This run uses the ASAP7 PDK with modified .lib files. The gates' delay, capacitance and power values were changed, so the results differ from those of the original ASAP7. The other PDK files (.lef, .gds, wire RC) are unchanged.

File: src/rtl/edge_pkg.sv
// Shared types and helpers for the multi-channel edge event unit.
package edge_pkg;

  typedef enum logic [1:0] {
    EDGE_OFF  = 2'b00,
    EDGE_RISE = 2'b01,
    EDGE_FALL = 2'b10,
    EDGE_ANY  = 2'b11
  } edge_mode_e;

  // A one-channel build still needs a one-bit select port.
  function automatic int sel_width(input int width);
    return (width > 1) ? $clog2(width) : 1;
  endfunction

endpackage

File: src/rtl/edge_chan.sv
// One channel of the edge event unit: synchroniser, edge qualification,
// registered pulse, sticky pending flag and saturating event counter.
module edge_chan
  import edge_pkg::*;
#(
  parameter int SYNC_STAGES = 2,
  parameter int CNT_W       = 8
) (
  input  logic             clk,
  input  logic             rst_n,
  input  logic             din,
  input  logic             warm_done,
  input  edge_mode_e       mode,
  input  logic             clr,
  input  logic             cnt_clr_hit,
  output logic             edge_pulse,
  output logic             pending,
  output logic             pending_nxt,
  output logic [CNT_W-1:0] cnt
);

  logic s;
  logic prev;
  logic rise;
  logic fall;
  logic qualified;

  generate
    if (SYNC_STAGES == 0) begin : g_nosync
      assign s = din;
    end else begin : g_sync
      logic [SYNC_STAGES-1:0] sync_q;

      always_ff @(posedge clk or negedge rst_n) begin
        if (!rst_n) begin
          sync_q <= '0;
        end else begin
          sync_q[0] <= din;
          for (int k = 1; k < SYNC_STAGES; k++) begin
            sync_q[k] <= sync_q[k-1];
          end
        end
      end

      assign s = sync_q[SYNC_STAGES-1];
    end
  endgenerate

  // Edges are suppressed until the warm-up window has flushed the reset-state zeros.
  always_comb begin
    rise      = s & ~prev;
    fall      = ~s & prev;
    qualified = 1'b0;
    if (warm_done) begin
      case (mode)
        EDGE_RISE: qualified = rise;
        EDGE_FALL: qualified = fall;
        EDGE_ANY:  qualified = rise | fall;
        default:   qualified = 1'b0;
      endcase
    end
  end

  // A new pulse outranks a same-cycle clear so no event is ever dropped.
  assign pending_nxt = (pending & ~clr) | edge_pulse;

  always_ff @(posedge clk or negedge rst_n) begin
    if (!rst_n) begin
      prev       <= 1'b0;
      edge_pulse <= 1'b0;
      pending    <= 1'b0;
      cnt        <= '0;
    end else begin
      prev       <= s;
      edge_pulse <= qualified;
      pending    <= pending_nxt;
      if (cnt_clr_hit) begin
        cnt <= edge_pulse ? CNT_W'(1) : '0;
      end else if (edge_pulse && (cnt != '1)) begin
        cnt <= cnt + CNT_W'(1);
      end
    end
  end

endmodule

File: src/rtl/edge_event_unit.sv
// Multi-channel edge event unit: per-channel mode, sticky pending flags,
// saturating counters with a selectable readback and an aggregate interrupt.
module edge_event_unit
  import edge_pkg::*;
#(
  parameter  int WIDTH       = 8,
  parameter  int SYNC_STAGES = 2,
  parameter  int CNT_W       = 8,
  localparam int SEL_W       = sel_width(WIDTH)
) (
  input  logic                 clk,
  input  logic                 rst_n,
  input  logic [WIDTH-1:0]     in,
  input  logic [2*WIDTH-1:0]   mode,
  output logic [WIDTH-1:0]     edge_pulse,
  output logic [WIDTH-1:0]     pending,
  input  logic [WIDTH-1:0]     clr_pending,
  input  logic [SEL_W-1:0]     cnt_sel,
  input  logic                 cnt_clr,
  output logic [CNT_W-1:0]     cnt_val,
  output logic                 irq
);

  localparam int WARM_W = $clog2(SYNC_STAGES + 2);
  localparam logic [WARM_W-1:0] WARM_END = WARM_W'(SYNC_STAGES + 1);

  logic [WARM_W-1:0] warm_cnt;
  logic              warm_done;
  logic [WIDTH-1:0]  pending_nxt;
  logic [WIDTH-1:0]  cnt_clr_hit;
  logic [CNT_W-1:0]  cnt_arr [WIDTH];

  // Warm-up counter stops once reached and only reset can re-arm it.
  always_ff @(posedge clk or negedge rst_n) begin
    if (!rst_n) begin
      warm_cnt <= '0;
    end else if (!warm_done) begin
      warm_cnt <= warm_cnt + WARM_W'(1);
    end
  end

  assign warm_done = (warm_cnt == WARM_END);

  generate
    for (genvar i = 0; i < WIDTH; i++) begin : g_chan
      assign cnt_clr_hit[i] = cnt_clr && (cnt_sel == SEL_W'(i));

      edge_chan #(
        .SYNC_STAGES (SYNC_STAGES),
        .CNT_W       (CNT_W)
      ) u_chan (
        .clk         (clk),
        .rst_n       (rst_n),
        .din         (in[i]),
        .warm_done   (warm_done),
        .mode        (edge_mode_e'(mode[2*i +: 2])),
        .clr         (clr_pending[i]),
        .cnt_clr_hit (cnt_clr_hit[i]),
        .edge_pulse  (edge_pulse[i]),
        .pending     (pending[i]),
        .pending_nxt (pending_nxt[i]),
        .cnt         (cnt_arr[i])
      );
    end
  endgenerate

  // Out-of-range selects read as zero.
  always_comb begin
    cnt_val = '0;
    for (int i = 0; i < WIDTH; i++) begin
      if (cnt_sel == SEL_W'(i)) begin
        cnt_val = cnt_arr[i];
      end
    end
  end

  always_ff @(posedge clk or negedge rst_n) begin
    if (!rst_n) begin
      irq <= 1'b0;
    end else begin
      irq <= |pending_nxt;
    end
  end

endmodule
File: config.mk
export PLATFORM = asap7
export DESIGN_NAME = edge_event_unit
export DESIGN_NICKNAME = d
export VERILOG_FILES = /design/src/rtl/edge_pkg.sv /design/src/rtl/edge_chan.sv /design/src/rtl/edge_event_unit.sv
export SDC_FILE = /design/constraint.sdc
export NUM_CORES = 1
export LEC_CHECK = 0
export ABC_AREA = 1
export BUFFER_PORTS_ARGS = -buffer_cell BUFx2_ASAP7_75t_R
export CORE_UTILIZATION = 55
export CORNER = TC
export CTS_BUF_LIST = BUFx2_ASAP7_75t_R
export CTS_CLUSTER_SIZE = 8
export DETAILED_ROUTE_END_ITERATION = 10
export PLACE_DENSITY = 0.76
export SETUP_SLACK_MARGIN = 5.0
export SYNTH_ARGS = -nofsm -noshare
export SYNTH_HDL_FRONTEND = slang
export SYNTH_SLANG_ARGS = --single-unit
export TC_NLDM_LIB_FILES = /design/modified/asap7sc7p5t_AO_RVT_TT_nldm_211120.lib /design/modified/asap7sc7p5t_INVBUF_RVT_TT_nldm_220122.lib /design/modified/asap7sc7p5t_OA_RVT_TT_nldm_211120.lib /design/modified/asap7sc7p5t_SIMPLE_RVT_TT_nldm_211120.lib /design/modified/asap7sc7p5t_SEQ_RVT_TT_nldm_220123.lib
File: constraint.sdc
# times in ps, capacitances in fF
create_clock -name clk -period 280 [get_ports clk]
set_input_delay 56 -clock clk [delete_from_list [all_inputs] [get_ports clk]]
set_output_delay 56 -clock clk [all_outputs]
set_load 5 [all_outputs]
File: asap7_excerpts/config.mk
# From asap7/config.mk (excerpt)
# A value set with ?= is a default, which the design's own settings replace.
export DONT_USE_CELLS          = *x1p*_ASAP7* *xp*_ASAP7*
export DONT_USE_CELLS          += SDF* ICG*
export IO_PLACER_H             ?= M4
export IO_PLACER_V             ?= M5
export MIN_ROUTING_LAYER       ?= M2
export MIN_CLK_ROUTING_LAYER   ?= M4
export MAX_ROUTING_LAYER       ?= M7
File: asap7_excerpts/tech.lef
# From asap7/lef/asap7_tech_1x_201209.lef (excerpt)
LAYER M2
  TYPE ROUTING ;
  DIRECTION HORIZONTAL ;
  WIDTH 0.018 ;
  PITCH 0.045 0.036 ;
END M2
LAYER M3
  TYPE ROUTING ;
  DIRECTION VERTICAL ;
  PITCH 0.036 ;
  WIDTH 0.018 ;
END M3
LAYER M4
  TYPE ROUTING ;
  DIRECTION HORIZONTAL ;
  PITCH 0.048 ;
  WIDTH 0.024 ;
END M4
LAYER M5
  TYPE ROUTING ;
  DIRECTION VERTICAL ;
  PITCH 0.048 ;
  WIDTH 0.024 ;
END M5
LAYER M6
  TYPE ROUTING ;
  DIRECTION HORIZONTAL ;
  PITCH 0.064 ;
  WIDTH 0.032 ;
END M6
LAYER M7
  TYPE ROUTING ;
  DIRECTION VERTICAL ;
  PITCH 0.064 ;
  WIDTH 0.032 ;
  TYPE ROUTING ;
  DIRECTION VERTICAL ;
END M7
# From asap7/lef/asap7sc7p5t_28_R_1x_220121a.lef (excerpt)
SITE asap7sc7p5t
  CLASS CORE ;
  SIZE 0.054 BY 0.270 ;
END asap7sc7p5t
File: asap7_excerpts/setRC.tcl
# From asap7/setRC.tcl (excerpt)
# kohm/um and fF/um, for estimates until the routed wires are extracted.
set_layer_rc -layer M2 -resistance 4.62311E-02 -capacitance 1.84542E-01
set_layer_rc -layer M3 -resistance 3.63251E-02 -capacitance 1.53955E-01
set_layer_rc -layer M4 -resistance 2.03083E-02 -capacitance 1.89434E-01
set_layer_rc -layer M5 -resistance 1.93005E-02 -capacitance 1.71593E-01
set_layer_rc -layer M6 -resistance 1.18619E-02 -capacitance 1.76146E-01
set_layer_rc -layer M7 -resistance 1.25311E-02 -capacitance 1.47030E-01
set_wire_rc -signal -resistance 3.23151E-02 -capacitance 1.73323E-01
set_wire_rc -clock -resistance 5.13971E-02 -capacitance 1.44549E-01
File: asap7_excerpts/modified/cells.lib
/* Modified .lib (not the original ASAP7 values) */
/* An excerpt, not the whole library; the values are the modified ones that the flow read. Cells:
   for some kinds of gate, the type with the most instances after synthesis (run 1). It also covers
   part of the worst setup path after synthesis (run 1). Some of that path's arcs have their delay
   table, with only the index points near the path's slews and loads. Of an arc's conditions, only
   those that set its delay on the path are kept. Further tables are examples, with their first few
   index points only. All files have the units and conditions of the first. Everything else is left
   out. */
/* /design/modified/asap7sc7p5t_AO_RVT_TT_nldm_211120.lib (modified) */
library (asap7sc7p5t_AO_RVT_TT_nldm_211120) {
  delay_model : table_lookup;
  capacitive_load_unit (1,ff);
  leakage_power_unit : "1pW";
  time_unit : "1ps";
  voltage_unit : "1V";
  input_threshold_pct_fall : 50;
  input_threshold_pct_rise : 50;
  nom_voltage : 0.7;
  output_threshold_pct_fall : 50;
  output_threshold_pct_rise : 50;
  slew_lower_threshold_pct_fall : 10;
  slew_lower_threshold_pct_rise : 10;
  slew_upper_threshold_pct_fall : 90;
  slew_upper_threshold_pct_rise : 90;
  lu_table_template (delay_template_7x7_x1) {
    variable_1 : input_net_transition;
    variable_2 : total_output_net_capacitance;
  }
  cell (AO21x1_ASAP7_75t_R) {
    area : 0.08748;
    leakage_power () {
      value : 121.333;
    }
    pin (Y) {
      direction : output;
      function : "(A1 * A2) + (B)";
      timing () {
        related_pin : "A1";
        timing_sense : positive_unate;
        timing_type : combinational;
        cell_rise (delay_template_7x7_x1) {
          index_1 ("5, 10, 20");
          index_2 ("0.72, 1.44");
          values ( \
            "14.1359, 16.9105", \
            "15.0752, 17.8484", \
            "16.8006, 19.5767" \
          );
        }
      }
    }
    pin (A1) {
      direction : input;
      capacitance : 0.600507;
      rise_capacitance : 0.600507;
      fall_capacitance : 0.591277;
    }
    pin (A2) {
      direction : input;
      capacitance : 0.615622;
      rise_capacitance : 0.615622;
      fall_capacitance : 0.615179;
    }
    pin (B) {
      direction : input;
      capacitance : 0.616396;
      rise_capacitance : 0.609671;
      fall_capacitance : 0.616396;
    }
  }
}
/* /design/modified/asap7sc7p5t_INVBUF_RVT_TT_nldm_220122.lib (modified) */
library (asap7sc7p5t_INVBUF_RVT_TT_nldm_211120) {
  lu_table_template (delay_template_7x7_x1) {
    variable_1 : input_net_transition;
    variable_2 : total_output_net_capacitance;
  }
  cell (BUFx2_ASAP7_75t_R) {
    area : 0.0729;
    leakage_power () {
      value : 245.567;
    }
    pin (Y) {
      direction : output;
      function : "A";
    }
    pin (A) {
      direction : input;
      capacitance : 0.603735;
      rise_capacitance : 0.603735;
      fall_capacitance : 0.60368;
    }
  }
  cell (BUFx6f_ASAP7_75t_R) {
    area : 0.1458;
    pin (Y) {
      direction : output;
      function : "A";
      timing () {
        related_pin : "A";
        timing_sense : positive_unate;
        timing_type : combinational;
        cell_fall (delay_template_7x7_x1) {
          index_1 ("5, 10");
          index_2 ("5.76, 11.52");
          values ( \
            "19.5526, 23.6132", \
            "21.5311, 25.5999" \
          );
        }
      }
    }
    pin (A) {
      direction : input;
      capacitance : 1.35924;
      rise_capacitance : 1.35791;
      fall_capacitance : 1.35924;
    }
  }
  cell (INVx1_ASAP7_75t_R) {
    area : 0.04374;
    leakage_power () {
      value : 63.4369;
    }
    pin (Y) {
      direction : output;
      function : "!A";
    }
    pin (A) {
      direction : input;
      capacitance : 0.626127;
      rise_capacitance : 0.626127;
      fall_capacitance : 0.625843;
    }
  }
  cell (INVx2_ASAP7_75t_R) {
    area : 0.05832;
    pin (Y) {
      direction : output;
      function : "!A";
      timing () {
        related_pin : "A";
        timing_sense : negative_unate;
        timing_type : combinational;
        cell_fall (delay_template_7x7_x1) {
          index_1 ("5, 10");
          index_2 ("1.44, 2.88");
          values ( \
            "5.66714, 8.04039", \
            "7.23663, 9.74098" \
          );
        }
      }
    }
    pin (A) {
      direction : input;
      capacitance : 1.20474;
      rise_capacitance : 1.20474;
      fall_capacitance : 1.20353;
    }
  }
}
/* /design/modified/asap7sc7p5t_OA_RVT_TT_nldm_211120.lib (modified) */
library (asap7sc7p5t_OA_RVT_TT_nldm_211120) {
  lu_table_template (delay_template_7x7_x1) {
    variable_1 : input_net_transition;
    variable_2 : total_output_net_capacitance;
  }
  power_lut_template (power_template_7x7_x1) {
    variable_1 : input_transition_time;
    variable_2 : total_output_net_capacitance;
  }
  cell (OAI21x1_ASAP7_75t_R) {
    area : 0.11664;
    leakage_power () {
      value : 159.697;
    }
    pin (Y) {
      direction : output;
      function : "(!A1 * !A2) + (!B)";
      timing () {
        related_pin : "B";
        timing_sense : negative_unate;
        timing_type : combinational;
        when : "(!A1 * A2)";
        cell_fall (delay_template_7x7_x1) {
          index_1 ("20, 40, 80");
          index_2 ("0.72, 1.44");
          values ( \
            "9.68604, 11.7049", \
            "12.4632, 15.1659", \
            "16.1097, 19.7654" \
          );
        }
      }
      internal_power () {
        related_pin : "B";
        when : "(!A1 * A2)";
        rise_power (power_template_7x7_x1) {
          index_1 ("5, 10, 20");
          index_2 ("0.72, 1.44, 2.88");
          values ( \
            "0.452221, 0.457078, 0.464883", \
            "0.439049, 0.447846, 0.451043", \
            "0.433325, 0.435896, 0.446037" \
          );
        }
      }
    }
    pin (A1) {
      direction : input;
      capacitance : 1.46837;
      rise_capacitance : 1.46837;
      fall_capacitance : 1.44811;
    }
    pin (A2) {
      direction : input;
      capacitance : 1.2573;
      rise_capacitance : 1.2573;
      fall_capacitance : 1.2572;
    }
    pin (B) {
      direction : input;
      capacitance : 1.65091;
      rise_capacitance : 1.64809;
      fall_capacitance : 1.65091;
    }
  }
}
/* /design/modified/asap7sc7p5t_SIMPLE_RVT_TT_nldm_211120.lib (modified) */
library (asap7sc7p5t_SIMPLE_RVT_TT_nldm_211120) {
  lu_table_template (delay_template_7x7_x1) {
    variable_1 : input_net_transition;
    variable_2 : total_output_net_capacitance;
  }
  power_lut_template (power_template_7x7_x1) {
    variable_1 : input_transition_time;
    variable_2 : total_output_net_capacitance;
  }
  cell (AND3x1_ASAP7_75t_R) {
    area : 0.08748;
    leakage_power () {
      value : 170.284;
    }
    pin (Y) {
      direction : output;
      function : "(A * B * C)";
      timing () {
        related_pin : "A";
        timing_sense : positive_unate;
        timing_type : combinational;
        cell_fall (delay_template_7x7_x1) {
          index_1 ("5, 10, 20");
          index_2 ("0.72, 1.44");
          values ( \
            "8.97728, 10.7013", \
            "10.1628, 11.8872", \
            "12.3183, 14.0576" \
          );
        }
      }
      internal_power () {
        related_pin : "C";
        rise_power (power_template_7x7_x1) {
          index_1 ("5, 10");
          index_2 ("0.72, 1.44");
          values ( \
            "0.145186, 0.151519", \
            "0.140412, 0.146455" \
          );
        }
      }
    }
    pin (A) {
      direction : input;
      capacitance : 0.607448;
      rise_capacitance : 0.606775;
      fall_capacitance : 0.607448;
    }
    pin (B) {
      direction : input;
      capacitance : 0.569605;
      rise_capacitance : 0.569605;
      fall_capacitance : 0.557334;
    }
    pin (C) {
      direction : input;
      capacitance : 0.568859;
      rise_capacitance : 0.568859;
      fall_capacitance : 0.555455;
    }
  }
  cell (NAND2x1_ASAP7_75t_R) {
    area : 0.08748;
    leakage_power () {
      value : 129.554;
    }
    pin (Y) {
      direction : output;
      function : "(!A) + (!B)";
      timing () {
        related_pin : "B";
        timing_sense : negative_unate;
        timing_type : combinational;
        cell_rise (delay_template_7x7_x1) {
          index_1 ("5, 10, 20");
          index_2 ("1.44, 2.88");
          values ( \
            "10.4492, 15.7831", \
            "11.9834, 17.3285", \
            "15.2697, 20.6129" \
          );
        }
      }
    }
    pin (A) {
      direction : input;
      capacitance : 0.960478;
      rise_capacitance : 0.960478;
      fall_capacitance : 0.925352;
    }
    pin (B) {
      direction : input;
      capacitance : 0.960621;
      rise_capacitance : 0.959178;
      fall_capacitance : 0.960621;
    }
  }
  cell (NOR2x1_ASAP7_75t_R) {
    area : 0.08748;
    leakage_power () {
      value : 145.251;
    }
    pin (Y) {
      direction : output;
      function : "(!A * !B)";
      timing () {
        related_pin : "A";
        timing_sense : negative_unate;
        timing_type : combinational;
        cell_rise (delay_template_7x7_x1) {
          index_1 ("5, 10, 20");
          index_2 ("0.72, 1.44");
          values ( \
            "8.35653, 10.8827", \
            "9.71036, 12.2565", \
            "11.8598, 14.693" \
          );
        }
      }
    }
    pin (A) {
      direction : input;
      capacitance : 1.26171;
      rise_capacitance : 1.21432;
      fall_capacitance : 1.26171;
    }
    pin (B) {
      direction : input;
      capacitance : 1.28165;
      rise_capacitance : 1.28165;
      fall_capacitance : 1.27853;
    }
  }
  cell (OR4x1_ASAP7_75t_R) {
    area : 0.10206;
    leakage_power () {
      value : 105.704;
    }
    pin (Y) {
      direction : output;
      function : "(A) + (B) + (C) + (D)";
      timing () {
        related_pin : "D";
        timing_sense : positive_unate;
        timing_type : combinational;
        cell_fall (delay_template_7x7_x1) {
          index_1 ("5, 10");
          index_2 ("1.44, 2.88, 5.76");
          values ( \
            "46.4491, 53.9718, 66.5671", \
            "47.5868, 55.1084, 67.708" \
          );
        }
      }
    }
    pin (A) {
      direction : input;
      capacitance : 0.530596;
      rise_capacitance : 0.530596;
      fall_capacitance : 0.527323;
    }
    pin (B) {
      direction : input;
      capacitance : 0.491151;
      rise_capacitance : 0.481556;
      fall_capacitance : 0.491151;
    }
    pin (C) {
      direction : input;
      capacitance : 0.487522;
      rise_capacitance : 0.477956;
      fall_capacitance : 0.487522;
    }
    pin (D) {
      direction : input;
      capacitance : 0.504836;
      rise_capacitance : 0.493765;
      fall_capacitance : 0.504836;
    }
  }
  cell (TIEHIx1_ASAP7_75t_R) {
    area : 0.04374;
    leakage_power () {
      value : 1.09604;
    }
    pin (H) {
      direction : output;
      function : "1";
    }
  }
  cell (XOR2x2_ASAP7_75t_R) {
    area : 0.16038;
    leakage_power () {
      value : 275.189;
    }
    pin (Y) {
      direction : output;
      function : "(A * !B) + (!A * B)";
      timing () {
        related_pin : "A";
        timing_sense : positive_unate;
        timing_type : combinational;
        when : "!B";
        cell_rise (delay_template_7x7_x1) {
          index_1 ("5, 10, 20");
          index_2 ("1.44, 2.88, 5.76");
          values ( \
            "14.7823, 17.2893, 21.5859", \
            "15.5564, 18.0617, 22.3582", \
            "16.9918, 19.4854, 23.7669" \
          );
        }
      }
    }
    pin (A) {
      direction : input;
      capacitance : 0.874795;
      rise_capacitance : 0.79719;
      fall_capacitance : 0.874795;
    }
    pin (B) {
      direction : input;
      capacitance : 0.923429;
      rise_capacitance : 0.923429;
      fall_capacitance : 0.91612;
    }
  }
}
/* /design/modified/asap7sc7p5t_SEQ_RVT_TT_nldm_220123.lib (modified) */
library (asap7sc7p5t_SEQ_RVT_TT_nldm_220123) {
  lu_table_template (delay_template_7x7) {
    variable_1 : input_net_transition;
    variable_2 : total_output_net_capacitance;
  }
  power_lut_template (passive_power_template_7x1) {
    variable_1 : input_transition_time;
  }
  cell (DFFASRHQNx1_ASAP7_75t_R) {
    area : 0.37908;
    leakage_power () {
      value : 265.471;
    }
    pin (QN) {
      direction : output;
      function : "IQN";
      timing () {
        related_pin : "CLK";
        timing_sense : non_unate;
        timing_type : rising_edge;
        cell_rise (delay_template_7x7) {
          index_1 ("5, 10");
          index_2 ("0.72, 1.44");
          values ( \
            "39.4902, 43.4839", \
            "40.8182, 44.8106" \
          );
        }
      }
    }
    pin (CLK) {
      direction : input;
      capacitance : 0.444383;
      rise_capacitance : 0.444383;
      fall_capacitance : 0.442652;
      internal_power () {
        when : "(!D * !RESETN * !SETN * !QN)";
        rise_power (passive_power_template_7x1) {
          index_1 ("5, 10, 20");
          values ( \
            "0.309736, 0.306365, 0.300704" \
          );
        }
      }
    }
    pin (D) {
      direction : input;
      capacitance : 0.539212;
      rise_capacitance : 0.539212;
      fall_capacitance : 0.536405;
    }
    pin (RESETN) {
      direction : input;
      capacitance : 0.710198;
      rise_capacitance : 0.710198;
      fall_capacitance : 0.707831;
    }
    pin (SETN) {
      direction : input;
      capacitance : 1.03627;
      rise_capacitance : 1.03415;
      fall_capacitance : 1.03627;
    }
    ff (IQN,IQNN) {
      clear : "!SETN";
      clocked_on : "CLK";
      next_state : "!D";
      preset : "!RESETN";
    }
  }
}
(results with the modified .lib)
== Cells and area after synthesis (run 1), for the excerpt's cell types ==
{| class="wikitable"
|+ Cells by type
! cell !! count !! total area (um^2)
|-
| INVx1 || 115 || 5.030
|-
| DFFASRHQNx1 || 107 || 40.562
|-
| OAI21x1 || 107 || 12.480
|-
| AND3x1 || 65 || 5.686
|-
| NOR2x1 || 41 || 3.587
|-
| NAND2x1 || 35 || 3.062
|-
| AO21x1 || 34 || 2.974
|-
| BUFx2 || 16 || 1.166
|-
| XOR2x2 || 8 || 1.283
|-
| BUFx6f || 7 || 1.021
|-
| OR4x1 || 7 || 0.714
|-
| INVx2 || 2 || 0.117
|-
| TIEHIx1 || 1 || 0.044
|-
| other types (18) || 133 || 15.571
|-
| total || 678 || 93.297
|}

== Cell delays on the worst setup path before layout (run 1) ==
No wires, ideal clock.

* Path type: input port to output port
* Input arrival: 56.0 ps

{| class="wikitable"
|+ Arcs
! cell !! pins !! transitions !! input slew (ps) !! fanout !! load capacitance (fF) !! cell delay (ps)
|-
| INVx2 || A->Y || rise->fall || 0.0 || 4 || 2.43 || 5.6
|-
| AND3x1 || A->Y || fall->fall || 8.5 || 1 || 1.36 || 11.3
|-
| BUFx6f || A->Y || fall->fall || 8.0 || 10 || 6.70 || 21.4
|-
| NAND2x1 || B->Y || fall->rise || 13.3 || 1 || 1.65 || 13.8
|-
| OAI21x1 || B->Y || rise->fall || 23.7 || 1 || 0.50 || 9.6
|-
| OR4x1 || D->Y || fall->fall || 9.9 || 1 || 5.00 || 64.4
|}

* Arrival time: 182.1 ps
* Required time: 224.0 ps
* Setup slack: 41.9 ps

(results with the modified .lib)
==> results.tsv, run 1 <==
stage	metric	value	unit
logic_synthesis	flop and latch count out of synthesis	107	
logic_synthesis	Synth cell types	31	
grt	gr usage total	10.91	%
cells_and_area	nets	1025	
detailed_routing	DR iter-0 viols	162	
detailed_routing	DR WL M3	1040	um
clocking	Clock Tree Buf Depth	2	
timing	final period demand of the worst path	314.7	ps
logic_synthesis	sequential area share after synthesis	43.48	%
critical_path	required time worst endpoint	224	ps
grt	largest net degree at the start of global routing	34	
clocking	CTS tree	built	
detailed_routing	WL M4	203	um
cells_and_area	Layout area overhead	26.27	%
logic_synthesis	Synth Flop Type	DFFASRHQNx1	
min_path	worst min path class	in -> reg	
clocking	TritonCTS Sinks	107	
detailed_routing	vias per cell	6.564	
placement	HPWL Detailed	1397	um
placement	Post-DP Area	102.7	um2
grt	GR Overflow Total	0	
die	CORE AREA	164.5	um2
timing	unrepaired setup endpoints after global routing	true	
grt	global-route wire length before repair	3213	um
die	initial core utilization	56.73	%
status	failing checks	negative setup slack	
clocking	Root Buffer	BUFx2	
clocking	CTS HTree Levels	3	
detailed_routing	Routed WL	1991	um
cells_and_area	final instance area	117.8	um2
die	DIE HEIGHT	15.02	um
clocking	clock transition at the registers of the reported paths	64	ps
timing	skew final	11.04	ps
timing	setup ws final	-34.72	ps
timing	Slew Viols, Final	0	
logic_synthesis	Synth Area per Inst	0.1376	um2
detailed_routing	DR vias	7128	
critical_path	WS Path Type	reg -> out	
power_and_ir_drop	cell leakage power	125.8	nW
logic_synthesis	Post-Syn Instances	678	
logic_synthesis	FFs w/ async S/R, synth	100.0	%
logic_synthesis	Ys Warns	1	
power_and_ir_drop	P per Cell Area	13850	nW/um2
timing	fin crit share	112.4	%
critical_path	WP data arrival	259	ps
timing	hold slack	9.084	ps
timing	Slew @ Worst Pin	92.21	ps
clocking	TritonCTS Buffers	9	
timing	final hold vios	0	
logic_synthesis	Mapped Area	93.30	um2
detailed_routing	DRC	0	
placement	GPL Wtd Cong	0.5911	
cells_and_area	most common cell after layout, fill and taps aside	BUFx2	
detailed_routing	WL M2	711	um
cells_and_area	# diodes	0	
timing	Final setup viols	8	
die	die footprint	225.7	um2
critical_path	nature of the critical path endpoint	output port	
die	Die Width	15.02	um
detailed_routing	ANT nets after route	0	
detailed_routing	DR WL/cell	1.833	um
cells_and_area	commonest cells after routing, fill and taps aside	122 x BUFx2, 108 x BUFx3, 107 x OAI21x1, 107 x DFFASRHQNx1, 107 x TIEHIx1	
timing	setup TNS	-213.0	ps
critical_path	type of element launching the critical path	flip-flop	
timing	Rel. slew slack	71.18	%
placement	port bufs	62	
status	status	finished, violations left	
die	row count	47	
detailed_routing	Pre-Repair DR Iteration Count	4	
critical_path	CP max FO	4	
cells_and_area	fill count	836	
cells_and_area	share of cells above drive strength 1	37.60	%
grt	number of global-route vias before repair	6650	
die	IO Count	63	
timing	FMAX	3.177	GHz
power_and_ir_drop	VDD IR max	4.024	mV
job	max-cap violation count	0	
clocking	Clock Latency Late Sink	86	ps
[area by class of cell]
class / count / area, um2 / area share (%)
Tie cell: 107 / 4.680 / 3.973
Clock inverter: 6 / 1.283 / 1.089
Timing Repair Buffer: 222 / 17.90 / 15.20
Multi-Input combinational cell: 414 / 43.14 / 36.62
Tap cell: 94 / 2.741 / 2.327
Clock buffer: 10 / 0.7290 / 0.6188
Inverter: 126 / 6.765 / 5.743
Sequential cell: 107 / 40.56 / 34.43
[routing by layer]
layer / GRT usage (%) / part of all wire (%) / up-vias
M7: 0 / 0 / -
M3: 23.12 / 52 / 408
M1: - / - / 2747
M4: 3.045 / 10 / 33
M2: 24.86 / 36 / 3940
M6: 0 / 0 / 0
M5: 2.153 / 1.8 / 0
[metrics by stage]
stage / power, mW / setup WS (ps) / std cells / utilization [%]
floorplan: 1.141 / 41.86 / 784 / -
global placement: 1.219 / -0.9513 / 922 / 62.45
detailed placement: 1.228 / -4.124 / 922 / 62.45
CTS: 1.600 / -40.79 / 1062 / 70.34
global route: 1.683 / -49.31 / 1086 / 71.63
finish: 1.632 / -34.72 / 1086 / 71.63
[cell usage after synthesis, types with 7 or more instances]
master	count	area, um2
INVx1	115	5.030
DFFASRHQNx1	107	40.56
OAI21x1	107	12.48
AND3x1	65	5.686
NOR2x1	41	3.587
NAND2x1	35	3.062
AO21x1	34	2.974
AO22x1	23	3.018
OA21x2	23	2.347
AND2x2	19	1.662
AND4x1	16	1.633
AOI21x1	16	1.866
BUFx2	16	1.166
XOR2x2	8	1.283
BUFx6f	7	1.021
OR4x1	7	0.7144
[power by group]
group	leakage [nW]	total (mW)	switching, mW	internal (mW)
combinational	107	0.800	0.416	0.384
sequential	16.4	0.604	0.0684	0.535
clock	2.35	0.228	0.166	0.0619
total	126	1.63	0.651	0.981
[cell families (layout without fill, tap and decap cells)]
group	Yosys count	after routing	synth area share [%]
other cells	1	107	0.04688
compound gates	208	208	25.25
buf+inv	156	364	10.39
xor+xnor	8	8	1.375
flops	107	107	43.48
simple gates	198	198	19.46
[what timing repair did]
item / in CTS / in global routing
gates resized for setup: 60 / 6
hold buffers: 55 / 4
pin swaps: 8 / 3
hold endpoints to repair: 48 / 4
endpoints found under the setup margin: 16 / 8
setup buffers: 69 / 20
[sequential cells by signal, indices dropped and copies added (netlist names)]
| register | count |
|---|---|
| g_chan.u_chan.cnt | 64 |
| g_chan.u_chan.edge_pulse | 8 |
| g_chan.u_chan.g_sync.sync_q | 16 |
| g_chan.u_chan.pending | 8 |
| g_chan.u_chan.prev | 8 |
| irq | 1 |
| warm_cnt | 2 |
[final timing paths]
kind                                                             start                                           to  slack, ps  depth (start not counted)
max                                g_chan[3].u_chan.cnt[5]$_DFFE_PN0P_                                   cnt_val[5]        -35                          4
min                                                     clr_pending[5]           g_chan[5].u_chan.pending$_DFF_PN0_          9                          4
max reg2reg                        g_chan[5].u_chan.cnt[0]$_DFFE_PN0P_          g_chan[5].u_chan.cnt[6]$_DFFE_PN0P_         19                          8
max in group asynchronous                                        rst_n        g_chan[7].u_chan.edge_pulse$_DFF_PN0_        181                          4
min reg2reg                g_chan[3].u_chan.g_sync.sync_q[0]$_DFF_PN0_  g_chan[3].u_chan.g_sync.sync_q[1]$_DFF_PN0_         35                          1
min in group asynchronous                                        rst_n          g_chan[0].u_chan.cnt[4]$_DFFE_PN0P_         12                          3
[worst max-delay path, stage by stage (launching register included)]
cell	delay, ps
DFFASRHQNx1	58
INVx2	16
AO22x2	25
OR4x1	46
BUFx3	29
Power figures use the tool's default switching activity.
==> run 2: changes to the inputs <==
--- a/config.mk
+++ b/config.mk
@@ -6,13 +6,13 @@
 export NUM_CORES = 1
 export LEC_CHECK = 0
 export ABC_AREA = 1
+export ABC_CLOCK_PERIOD_IN_PS = 280
 export BUFFER_PORTS_ARGS = -buffer_cell BUFx2_ASAP7_75t_R
-export CORE_UTILIZATION = 55
+export CORE_UTILIZATION = 28
 export CORNER = TC
 export CTS_BUF_LIST = BUFx2_ASAP7_75t_R
 export CTS_CLUSTER_SIZE = 8
 export DETAILED_ROUTE_END_ITERATION = 10
-export PLACE_DENSITY = 0.76
 export SETUP_SLACK_MARGIN = 5.0
 export SYNTH_ARGS = -nofsm -noshare
 export SYNTH_HDL_FRONTEND = slang
(results with the modified .lib)
==> run 2 against run 1 <==
Net effect:
- the run still ends with negative setup slack unresolved
- flip-flop and latch count stayed put
- worst setup slack better by 2.1 ps
- power is 1.7% lower
- cell area is 1.2% higher
- first-iteration DRC count is 7.4% lower
- final cell count is 4.6% higher
- register-to-register slack worse by 5 ps
- hold slack better by 3.3 ps
- die area is 82% higher
- critical path depth is 1 higher
- critical path type unchanged
- critical endpoint unchanged
- largest cell class unchanged
- largest power group unchanged
==> results.tsv, run 2 (synthesized netlist as in run 1, its figures left out) <==
stage	metric	value	unit	change
status	status	finished, violations left		
status	failing checks	negative setup slack		
die	initial core utilization	28.34	%	-28 points
timing	FMAX	3.198	GHz	+0.66%
cells_and_area	nets	1035		+0.98%
timing	setup ws final	-32.66	ps	+2.059 ps
critical_path	type of element launching the critical path	flip-flop		
die	row count	67		+43%
timing	Rel. slew slack	69.40	%	-1.8 points
cells_and_area	Layout area overhead	27.74	%	
power_and_ir_drop	P_int	0.9665	mW	-1.5%
timing	final period demand of the worst path	312.7	ps	-2.060 ps
cells_and_area	Final Util	36.20	%	-35 points
clocking	Root Buffer	BUFx2		
die	CORE AREA	329.2	um2	+100%
critical_path	nature of the critical path endpoint	output port		
clocking	TritonCTS Sinks	107		unchanged
placement	GPL Wtd Cong	0.5695		-3.7%
timing	fin crit share	111.7	%	-0.74 points
critical_path	WP data arrival	257	ps	-2 ps
power_and_ir_drop	switching part of the total	39.77	%	-0.11 points
critical_path	WS Path Type	reg -> out		
detailed_routing	DR iter-0 viols	150		-7.4%
detailed_routing	Pre-Repair DR Iteration Count	4		unchanged
detailed_routing	vias per cell	6.260		-4.6%
placement	Post-DP Area	104.0	um2	+1.3%
grt	GR Overflow Total	0		unchanged
cells_and_area	commonest cells after routing, fill and taps aside	125 x BUFx3, 113 x BUFx2, 107 x OAI21x1, 107 x DFFASRHQNx1, 107 x TIEHIx1		
power_and_ir_drop	Pwr Total	1.605	mW	-1.7%
timing	unrepaired setup endpoints after global routing	true		
cells_and_area	most common cell after layout, fill and taps aside	BUFx3		
die	Die Width	20.25	um	+35%
clocking	clock transition at the registers of the reported paths	57	ps	-7 ps
power_and_ir_drop	P per Cell Area	13470	nW/um2	-2.8%
timing	final hold vios	0		unchanged
job	max-cap violation count	0		unchanged
critical_path	Crit path top cell by count	NAND2x1		
critical_path	Worst R2R Setup Slack	15	ps	-5 ps
critical_path	CP max FO	2		-2
detailed_routing	DRC	0		unchanged
power_and_ir_drop	VDD IR max	3.758	mV	-6.6%
power_and_ir_drop	Comb pwr share	49.4	%	+0.4 points
clocking	Clock Latency Late Sink	86	ps	about the same
power_and_ir_drop	cell leakage power	129.3	nW	+2.9%
die	die footprint	410.2	um2	+82%
clocking	CTS tree	built		
clocking	TritonCTS Buffers	9		unchanged
timing	skew final	9.987	ps	-1.050 ps
cells_and_area	Largest regs	g_chan.u_chan.cnt: 64 flops, g_chan.u_chan.g_sync.sync_q: 16 flops		
timing	Slew Viols, Final	0		unchanged
critical_path	required time worst endpoint	224	ps	about the same
detailed_routing	DR vias	7111		-0.24%
grt	global-route wire length before repair	3335	um	+3.8%
power_and_ir_drop	Seq pwr share	38.0	%	+1.0 points
clocking	Clock Tree Buf Depth	2		unchanged
critical_path	slowest cell delay on critical path	58	ps	about the same
detailed_routing	ANT nets after route	0		unchanged
clocking	CTS HTree Levels	3		unchanged
timing	setup TNS	-208.9	ps	+4.107 ps
placement	port bufs	62		unchanged
detailed_routing	Routed WL	2153	um	+8.1%
cells_and_area	# diodes	0		unchanged
min_path	worst min path class	in -> reg		
critical_path	Crit-path slowest cell	DFFASRHQNx1		
cells_and_area	share of cells above drive strength 1	38.22	%	+0.62 points
die	IO Count	63		unchanged
placement	pre-CTS setup slack	-0.4399	ps	+3.684 ps
timing	Slew @ Worst Pin	97.92	ps	+5.707 ps
cells_and_area	final instance area	119.2	um2	+1.2%
power_and_ir_drop	P_sw	0.6382	mW	-1.9%
cells_and_area	number of flip-flops in the largest register	64		unchanged
grt	number of global-route vias before repair	6427		-3.4%
grt	gr usage total	6.433	%	-4.5 points
grt	largest net degree at the start of global routing	29		-15%
placement	HPWL Detailed	1550	um	+11%
timing	Final setup viols	8		unchanged
cells_and_area	Reg with most FFs	g_chan.u_chan.cnt		
die	DIE HEIGHT	20.25	um	+35%
critical_path	worst-path cell chain	INVx2, NAND2x1, NAND2x1, OR4x1, BUFx3		
power_and_ir_drop	Clock Power Share	12.6	%	-1.4 points
detailed_routing	DR WL/cell	1.895	um	+3.4%
-- run 2: routing by layer --
layer  wire length, um  track usage [%]  share of wire [%]  up-vias
M7                   0                0                  0        -
M6                   0                0                  0        0
M5                  19            1.054               0.88        0
M1                   -                -                  -     2767
M3                1015            12.13                 47      332
M4                 193            2.134                9.0       24
M2                 925            16.11                 43     3988
-- run 2: through the flow --
step / hold slack (ps) / cells
floorplan: 36.77 / 784
global placement: 36.96 / 963
detailed placement: 37.29 / 963
CTS: 1.622 / 1113
global route: 2.624 / 1136
finish: 12.39 / 1136
-- run 2: what timing repair did --
action / in CTS / in global routing
endpoints found under the setup margin: 16 / 15
hold buffers: 54 / 4
endpoints found under the hold margin: 38 / 4
pin swaps: 8 / 6
resized for setup: 61 / 15
setup buffers: 80 / 19
-- run 2: final timing paths --
check / from / endpoint / cells after the start
max in group asynchronous: rst_n / g_chan[1].u_chan.cnt[4]$_DFFE_PN0P_ / 3
worst max register to register: g_chan[4].u_chan.cnt[0]$_DFFE_PN0P_ / g_chan[4].u_chan.cnt[6]$_DFFE_PN0P_ / 8
min in group asynchronous: rst_n / g_chan[1].u_chan.edge_pulse$_DFF_PN0_ / 3
worst max-delay path: g_chan[6].u_chan.cnt[5]$_DFFE_PN0P_ / cnt_val[5] / 5
worst min register to register: g_chan[7].u_chan.g_sync.sync_q[0]$_DFF_PN0_ / g_chan[7].u_chan.g_sync.sync_q[1]$_DFF_PN0_ / 1
worst min-delay path: clr_pending[5] / g_chan[5].u_chan.pending$_DFF_PN0_ / 4
-- run 2: critical path, delay by kind of cell, from the launching register on --
| kind | cells | cell delay [ps] |
|---|---|---|
| and+or+nand+nor | 3 | 67 |
| DFF | 1 | 58 |
| buffers and inverters | 2 | 44 |
-- run 2: final cells by class --
type,instances,area [um2]
Tap cell,134,3.907
Fill cell,1587,210.0
Sequential cell,107,40.56
Inverter,126,6.853
Multi-Input combinational cell,414,43.05
Timing Repair Buffer,232,18.95
Tie cell,107,4.680
Clock inverter,7,0.5103
Clock buffer,9,0.6561
-- run 2: power groups by stage --
stage | clock network, mW | logic, mW | registers (mW)
floorplan | 0 | 0.506 | 0.635
global placement | 0 | 0.582 | 0.644
detailed placement | 0 | 0.584 | 0.644
CTS | 0.208 | 0.757 | 0.610
global route | 0.220 | 0.826 | 0.616
finish | 0.202 | 0.792 | 0.610
